File: src/rtl/debug_word_sender.sv
`default_nettype none
// ============================================================================
// Module      : debug_word_sender
// Description : Buffers 32-bit debug words in a small FIFO and streams each
//               one, least-significant byte first, into a tx_uart transmitter
//               using its tx_start / tx_done_tick handshake.
// Revision    : 1.0 - initial release
// ============================================================================
module debug_word_sender #(
    parameter int NB_DATA    = 32,
    parameter int N_BITS     = 8,
    parameter int N_BYTES    = 4,
    parameter int FIFO_DEPTH = 4
) (
    input  logic               clock_i,
    input  logic               reset_i,
    input  logic               wr_en_i,
    input  logic [NB_DATA-1:0] data_i,
    output logic               full_o,
    output logic               overflow_o,
    input  logic               tx_done_tick_i,
    output logic               tx_start_o,
    output logic [N_BITS-1:0]  din_o,
    output logic               read_tx_o,
    output logic               busy_o,
    output logic [7:0]         words_sent_o
);

    localparam int c_PTR_W  = (FIFO_DEPTH > 1) ? $clog2(FIFO_DEPTH) : 1;
    localparam int c_CNT_W  = $clog2(FIFO_DEPTH + 1);
    localparam int c_BCNT_W = (N_BYTES > 1) ? $clog2(N_BYTES) : 1;

    localparam logic [c_CNT_W-1:0]  c_FULL_CNT  = c_CNT_W'(FIFO_DEPTH);
    localparam logic [c_PTR_W-1:0]  c_PTR_LAST  = c_PTR_W'(FIFO_DEPTH - 1);
    localparam logic [c_BCNT_W-1:0] c_LAST_BYTE = c_BCNT_W'(N_BYTES - 1);

    localparam logic [1:0] c_IDLE  = 2'd0;
    localparam logic [1:0] c_LOAD  = 2'd1;
    localparam logic [1:0] c_START = 2'd2;
    localparam logic [1:0] c_WAIT  = 2'd3;

    logic [NB_DATA-1:0]  r_mem [FIFO_DEPTH];
    logic [c_PTR_W-1:0]  r_wr_ptr;
    logic [c_PTR_W-1:0]  r_rd_ptr;
    logic [c_CNT_W-1:0]  r_count;
    logic                r_overflow;
    logic [1:0]          r_state;
    logic [1:0]          w_state_next;
    logic [NB_DATA-1:0]  r_shift;
    logic [c_BCNT_W-1:0] r_byte_cnt;
    logic [7:0]          r_words_sent;
    logic                w_pop;
    logic                w_push;
    logic                w_last_byte;

    // FIFO handshake: LOAD is the only pop, and a pop frees a slot for a same-cycle push
    always_comb begin
        w_pop       = (r_state == c_LOAD);
        w_push      = wr_en_i && ((r_count != c_FULL_CNT) || w_pop);
        w_last_byte = (r_byte_cnt == c_LAST_BYTE);
    end

    // Word storage; contents are don't-care until written, so no reset
    always_ff @(posedge clock_i) begin
        if (w_push) begin
            r_mem[r_wr_ptr] <= data_i;
        end
    end

    // FIFO pointers, occupancy and sticky drop flag
    always_ff @(posedge clock_i) begin
        if (reset_i) begin
            r_wr_ptr   <= '0;
            r_rd_ptr   <= '0;
            r_count    <= '0;
            r_overflow <= 1'b0;
        end else begin
            if (w_push) begin
                r_wr_ptr <= (r_wr_ptr == c_PTR_LAST) ? '0 : r_wr_ptr + 1'b1;
            end
            if (w_pop) begin
                r_rd_ptr <= (r_rd_ptr == c_PTR_LAST) ? '0 : r_rd_ptr + 1'b1;
            end
            case ({w_push, w_pop})
                2'b10:   r_count <= r_count + 1'b1;
                2'b01:   r_count <= r_count - 1'b1;
                default: r_count <= r_count;
            endcase
            if (wr_en_i && !w_push) begin
                r_overflow <= 1'b1;
            end
        end
    end

    // Sequencer state register
    always_ff @(posedge clock_i) begin
        if (reset_i) begin
            r_state <= c_IDLE;
        end else begin
            r_state <= w_state_next;
        end
    end

    // Sequencer next-state logic; done ticks only matter while waiting on a byte
    always_comb begin
        w_state_next = r_state;
        case (r_state)
            c_IDLE:  if (r_count != '0) w_state_next = c_LOAD;
            c_LOAD:  w_state_next = c_START;
            c_START: w_state_next = c_WAIT;
            c_WAIT:  if (tx_done_tick_i) w_state_next = w_last_byte ? c_IDLE : c_START;
            default: w_state_next = c_IDLE;
        endcase
    end

    // Byte shifter, byte index and completed-word counter
    always_ff @(posedge clock_i) begin
        if (reset_i) begin
            r_shift      <= '0;
            r_byte_cnt   <= '0;
            r_words_sent <= '0;
        end else begin
            case (r_state)
                c_LOAD: begin
                    r_shift    <= r_mem[r_rd_ptr];
                    r_byte_cnt <= '0;
                end
                c_WAIT: begin
                    if (tx_done_tick_i) begin
                        if (w_last_byte) begin
                            r_words_sent <= r_words_sent + 1'b1;
                        end else begin
                            r_shift    <= r_shift >> N_BITS;
                            r_byte_cnt <= r_byte_cnt + 1'b1;
                        end
                    end
                end
                default: begin
                    r_shift <= r_shift;
                end
            endcase
        end
    end

    // Outputs decoded from registered state only; din follows the shifter's low byte,
    // which only moves on the way into START
    always_comb begin
        tx_start_o   = (r_state == c_START);
        read_tx_o    = (r_state != c_IDLE);
        busy_o       = (r_state != c_IDLE) || (r_count != '0);
        full_o       = (r_count == c_FULL_CNT);
        overflow_o   = r_overflow;
        din_o        = r_shift[N_BITS-1:0];
        words_sent_o = r_words_sent;
    end

endmodule
`default_nettype wire

File: config.mk
export PLATFORM = asap7
export DESIGN_NAME = debug_word_sender
export DESIGN_NICKNAME = d
export VERILOG_FILES = /design/src/rtl/debug_word_sender.sv
export SDC_FILE = /design/constraint.sdc
export NUM_CORES = 1
export LEC_CHECK = 0
export ABC_AREA = 1
export BUFFER_PORTS_ARGS = -buffer_cell BUFx3_ASAP7_75t_R
export CAP_MARGIN = 25
export CELL_PAD_IN_SITES_DETAIL_PLACEMENT = 1
export CELL_PAD_IN_SITES_GLOBAL_PLACEMENT = 1
export CORE_MARGIN = 1
export CORE_UTILIZATION = 49
export CORNER = TC
export CTS_CLUSTER_SIZE = 28
export DETAILED_ROUTE_END_ITERATION = 12
export PLACE_DENSITY_LB_ADDON = 0.25
export SETUP_SLACK_MARGIN = 2.0
export SLEW_MARGIN = 10
export SYNTH_ARGS = -nofsm -noshare
export SYNTH_HDL_FRONTEND = slang
export SYNTH_SLANG_ARGS = --single-unit
File: constraint.sdc
# times in ps, capacitances in fF
create_clock -name clock_i -period 320 [get_ports clock_i]
set_input_delay 64 -clock clock_i [delete_from_list [all_inputs] [get_ports clock_i]]
set_output_delay 64 -clock clock_i [all_outputs]
set_load 1 [all_outputs]
Word level (Yosys, flattened, before mapping) --
Memories as Yosys holds them, arrays and structs flattened. A register that Yosys moved wholly into a read port is not among the register bits. Cells that the tools add are included.
Storage, ports and cells: bits in read-only memories 0, memories kept 1, bits in writable memories 128, word-level logic and storage cells 58, register bits after elaboration 52, latch bits 0, input port bits 36
Cells by class: divide/modulo/power cells 0, shifts and indexed selects 0, order comparisons 0, bitwise gates (word level) 0, add/sub/neg operators 6, mux-type cells 17, reduce and logical (&&, ||, !) cells 13, equality and inequality tests 13, multipliers 0
Memory list:
- r_mem | words 4, width 32, rd ports 1, clocked after Yosys merged registers in 1, wr ports 1, line 42 | logic [NB_DATA-1:0] r_mem [FIFO_DEPTH];
Operators with widths (count):
- 32-bit 2-to-1 mux | 2
- 32-bit one-hot mux with 2 select lines | 1
- 2-bit 2-to-1 mux | 9
- 2-bit == test, second input constant | 6
- 8-bit by 1-bit adder with 8-bit output, second input constant | 1
- 2-bit one-hot mux with 4 select lines | 1
- 2-bit by 1-bit adder with 2-bit output, second input constant | 3
- 2-bit != test, second input constant | 3
- 3-bit one-hot mux with 2 select lines | 1
- 3-bit AND reduction | 2
- 2-bit nonzero test | 3
- 2-bit by 1-bit == test with 1-bit output, second input constant | 2
- 2-bit one-hot mux with 2 select lines | 1
- 3-bit by 1-bit adder with 3-bit output, second input constant | 1
- 3-bit == test, second input constant | 1
- 3-bit != test, second input constant | 1
- 3-bit nonzero test | 1
- 3-bit by 1-bit subtractor with 3-bit output, second input constant | 1
- 1-bit logical AND | 2
- 2-bit zero test | 1
- 1-bit logical OR | 2
- 1-bit 2-to-1 mux | 2
- 2-bit AND reduction | 1
- 1-bit zero test | 1

Depth between registers and ports, before layout --
depth after elaboration 5, mapped depth 8, gate-level depth less buffers 7

Least setup slack after synthesis --
Ideal clock, no wire load.
kind register to register, start point register r_state[0], end point memory r_mem[1][0], setup slack 51.2 ps, data required time 299.5 ps, arrival time 248.3 ps, setup time 20.5 ps, cell stages (with the launch flop) 9, buffers on the path 2, cells stage by stage DFFHQNx1 INVx2 NAND2x2 AO21x2 INVx2 BUFx6f BUFx6f AO21x1 NAND2x1
Between the ends: cells in the longest elaborated chain, start to end 5
Ends and longest elaborated chain:
- from (decl) | line 47 | logic [1:0] r_state;
- from (signal assigned) | line 98 | r_state <= c_IDLE;
- from (signal assigned) | line 100 | r_state <= w_state_next;
- 2-bit by 1-bit == test with 1-bit output | line 58 | w_pop = (r_state == c_LOAD);
- 1-bit logical OR | line 59 | w_push = wr_en_i && ((r_count != c_FULL_CNT) || w_pop);
- 1-bit logical AND | line 59
- 1-bit 2-to-1 mux | line 65 | if (w_push) begin
- 1-bit 2-to-1 mux (not written as such) | line 66 | r_mem[r_wr_ptr] <= data_i;
- to (decl) | line 42
No other way between the ends.

Worst setup path after layout --
start point register r_state[1], end point memory r_mem[0][3]
The elaborated chain is that of the path after synthesis.

==> results.json <==
{
  "status": "finished, final reports clean",
  "globalRouteTotalUtil": 0.1015,
  "area_growth_pct": 7.556,
  "maxCapViolCount": 0,
  "vdd.ir_drop.worst_mv": 10.45,
  "core-area_um2": 273.0,
  "slew_viol_final": 0,
  "avgSynthCellArea_um2": 0.1229,
  "hold_viol_final": 0,
  "p_total_mw": 3.547,
  "place_area_um2": 139.2,
  "worst_r2r_path_depth": 7,
  "cts-htree-levels": 4,
  "switchingPower_mw": 1.263,
  "start_util": 0.4968,
  "final_common_cell": "AO21x1",
  "syn_nets": 1140,
  "synthesis.area_um2": 135.6,
  "start_kind": "flip-flop",
  "num_vias": 9236,
  "clockBufferDepth": 2,
  "synth_cells": 1104,
  "diodes": 0,
  "crit_top_cell": "BUFx6f",
  "port_buffers": 56,
  "maxSlewHeadroom": 0.4904,
  "io_pins": 57,
  "multi_input_area_um2": 71.24,
  "cp_slowest_cell": "DFFHQNx2",
  "worstSetupEndpointType": "flip-flop",
  "ys_ff_latch": 182,
  "setup_violations": 0,
  "fin_tns_setup_ps": 0,
  "ys_async_sr_fraction": 0,
  "powerDensity_nw_per_um2": 24310,
  "drt_first_pass_iters": 4,
  "cts_buffers": 17,
  "clkPwrFrac": 0.177,
  "tightest_slew_ps": 163.1,
  "final_layout_size_suffix_gt1_frac": 0.1820,
  "crit_chain": "BUFx6f > NAND2x2 > AO21x2 > INVx3 > BUFx6f > AO21x1 > NAND2x1",
  "drcViolationCount": 0,
  "die-area_um2": 347.3,
  "synthFlopType": "DFFHQNx1",
  "synth_cell_type_count": 26,
  "die_h_um": 18.64,
  "wl_m2_mm": 1.159,
  "final_area_um2": 145.9,
  "fp-row-count": 61,
  "crit_fanout": 66,
  "wl_per_cell_um": 2.286,
  "cts_sinks": 182,
  "hp-class": "primary input to flip-flop",
  "cts_tree": "done",
  "m4_wirelength_um": 232,
  "min_path_cells": 3,
  "grt_setup_unrepaired": "false",
  "cp_num_cells": 7,
  "grt_pass1_vias": 8678,
  "fillerInstances": 1918,
  "cts_root_buf": "BUFx4",
  "fp.dieW_um": 18.64,
  "grt_max_degree": 67,
  "p_leak_nw": 122.3,
  "utilization": 0.5343,
  "seq_area_um2": 53.10,
  "switching_share": 0.3561,
  "layout_common_cells": "225 x AO21x1, 180 x DFFHQNx1, 163 x NAND2x1, 131 x OR3x1, 84 x BUFx3",
  "clk_latency_ps": 87,
  "pwr-share-seq": 0.402,
  "grt-ovfl-total": 0,
  "wl_m3_mm": 1.435,
  "cp_data_required_time_ps": 390,
  "finalCriticalPeriod_ps": 313.2,
  "grt_pass1_wl_mm": 4.495,
  "internal_power_mw": 2.284,
  "gp_congestion": 0.5467,
  "drt_iter0_drc": 157,
  "yosys_warnings": 1,
  "fin_skew_ps": 6.653,
  "max_freq_mhz": 3193,
  "crit_arrival_ps": 383,
  "critPathBufInv": 3,
  "post-route-period-util": 0.9788,
  "crit_family": "compound AO/OA/AOI/OAI gates",
  "worst_path_largest_cell_delay_ps": 74,
  "synth_seq_area_share": 0.3913,
  "via_per_inst": 7.365,
  "clkTransAtPathRegs_ps": 18,
  "drtAntennaViolNets": 0,
  "dp_hpwl_mm": 1.736,
  "routed_wl_mm": 2.867,
  "combPwrFrac": 0.421,
  "nets": 1155,
  "crit_type": "flip-flop to flip-flop"
}
==> metrics by stage <==
| stage | instances | hold WS [ps] | setup slack [ps] |
|---|---|---|---|
| floorplan | 1104 | 55.53 | 51.19 |
| global placement | 1217 | 57.28 | 34.11 |
| detailed placement | 1217 | 58.28 | 27.26 |
| CTS | 1250 | 8.966 | 5.441 |
| global route | 1254 | 8.085 | 5.507 |
| finish | 1254 | 12.08 | 6.773 |
==> cells by family after synthesis <==
group,Yosys count,share of synthesized area
buffers and inverters,168,0.08352
AND/OR/NAND/NOR,395,0.2600
flip-flops,182,0.3913
AO/OA/AOI/OAI,357,0.2628
XOR/XNOR,2,0.002365
==> sequential cells by signal, indices dropped and copies added, names as in the netlist, named ones only <==
register,count
r_wr_ptr,2
overflow_o,1
words_sent_o,8
r_rd_ptr,2
r_shift,32
r_count,3
r_byte_cnt,2
r_state,2
r_mem,128
==> worst min-delay path, cell delays in order <==
cell and delay, ps:
BUFx3 17, AO21x1 20, AOI21x1 9
==> cell type report <==
class,count,share of cell area
clock buffers,27,0.03798
repair buffers,93,0.05886
flip-flops and latches,182,0.3640
clock inverters,5,0.004697
multi-input cells,754,0.4883
inverters,71,0.02179
well taps,122,0.02439
==> power groups by stage <==
stage               Combinational (mW)  Clock, mW  Sequential [mW]
floorplan                         1.34          0             1.43
global placement                  1.47          0             1.45
detailed placement                1.48          0             1.46
CTS                               1.49      0.629             1.43
global route                      1.57      0.648             1.44
finish                            1.49      0.628             1.42
==> what timing repair did <==
item                                    in CTS  in global routing
endpoints found under the hold margin        4                  0
setup buffers                                0                  4
endpoints found under the setup margin       1                  1
gates resized for setup                      1                  0
pin swaps                                    0                  0
hold buffers                                 1                  0
==> synth_stat cells (2+ instances only) <==
library cell / n / area share
AND3x1: 13 / 0.0084
INVx1: 68 / 0.022
DFFHQNx1: 182 / 0.39
AO21x1: 225 / 0.15
INVx2: 3 / 0.0013
BUFx2: 69 / 0.037
NAND2x2: 2 / 0.0021
NOR2x2: 3 / 0.0032
AOI21x1: 58 / 0.050
NOR2x1: 19 / 0.012
NAND3x1: 2 / 0.0024
BUFx6f: 11 / 0.012
OAI22x1: 24 / 0.026
AND2x2: 50 / 0.032
OR3x1: 131 / 0.084
NAND2x1: 163 / 0.11
BUFx3: 15 / 0.0097
BUFx4f: 2 / 0.0017
OAI21x1: 41 / 0.035
NOR3x1: 3 / 0.0035
OR2x2: 8 / 0.0052
OA21x2: 8 / 0.0060
==> per-layer routing <==
layer  vias up  part of all wire  GRT usage
M5           0             0.014    0.01791
M4          51             0.081    0.02163
M6           0                 0          0
M1        3715                 -          -
M3         369              0.50     0.2100
M2        5101              0.40     0.2437
M7           -                 0          0
==> worst paths after layout <==
check	startpoint	endpoint	slack, ps
setup reg to reg	r_state[1]	r_mem[0][3]	7
setup / recovery	r_state[1]	r_mem[0][3]	7
hold reg to reg	words_sent_o[1]	words_sent_o[1]	58
hold / removal	tx_done_tick_i	words_sent_o[7]	12
Note: power is estimated with default switching activity, not from simulation.
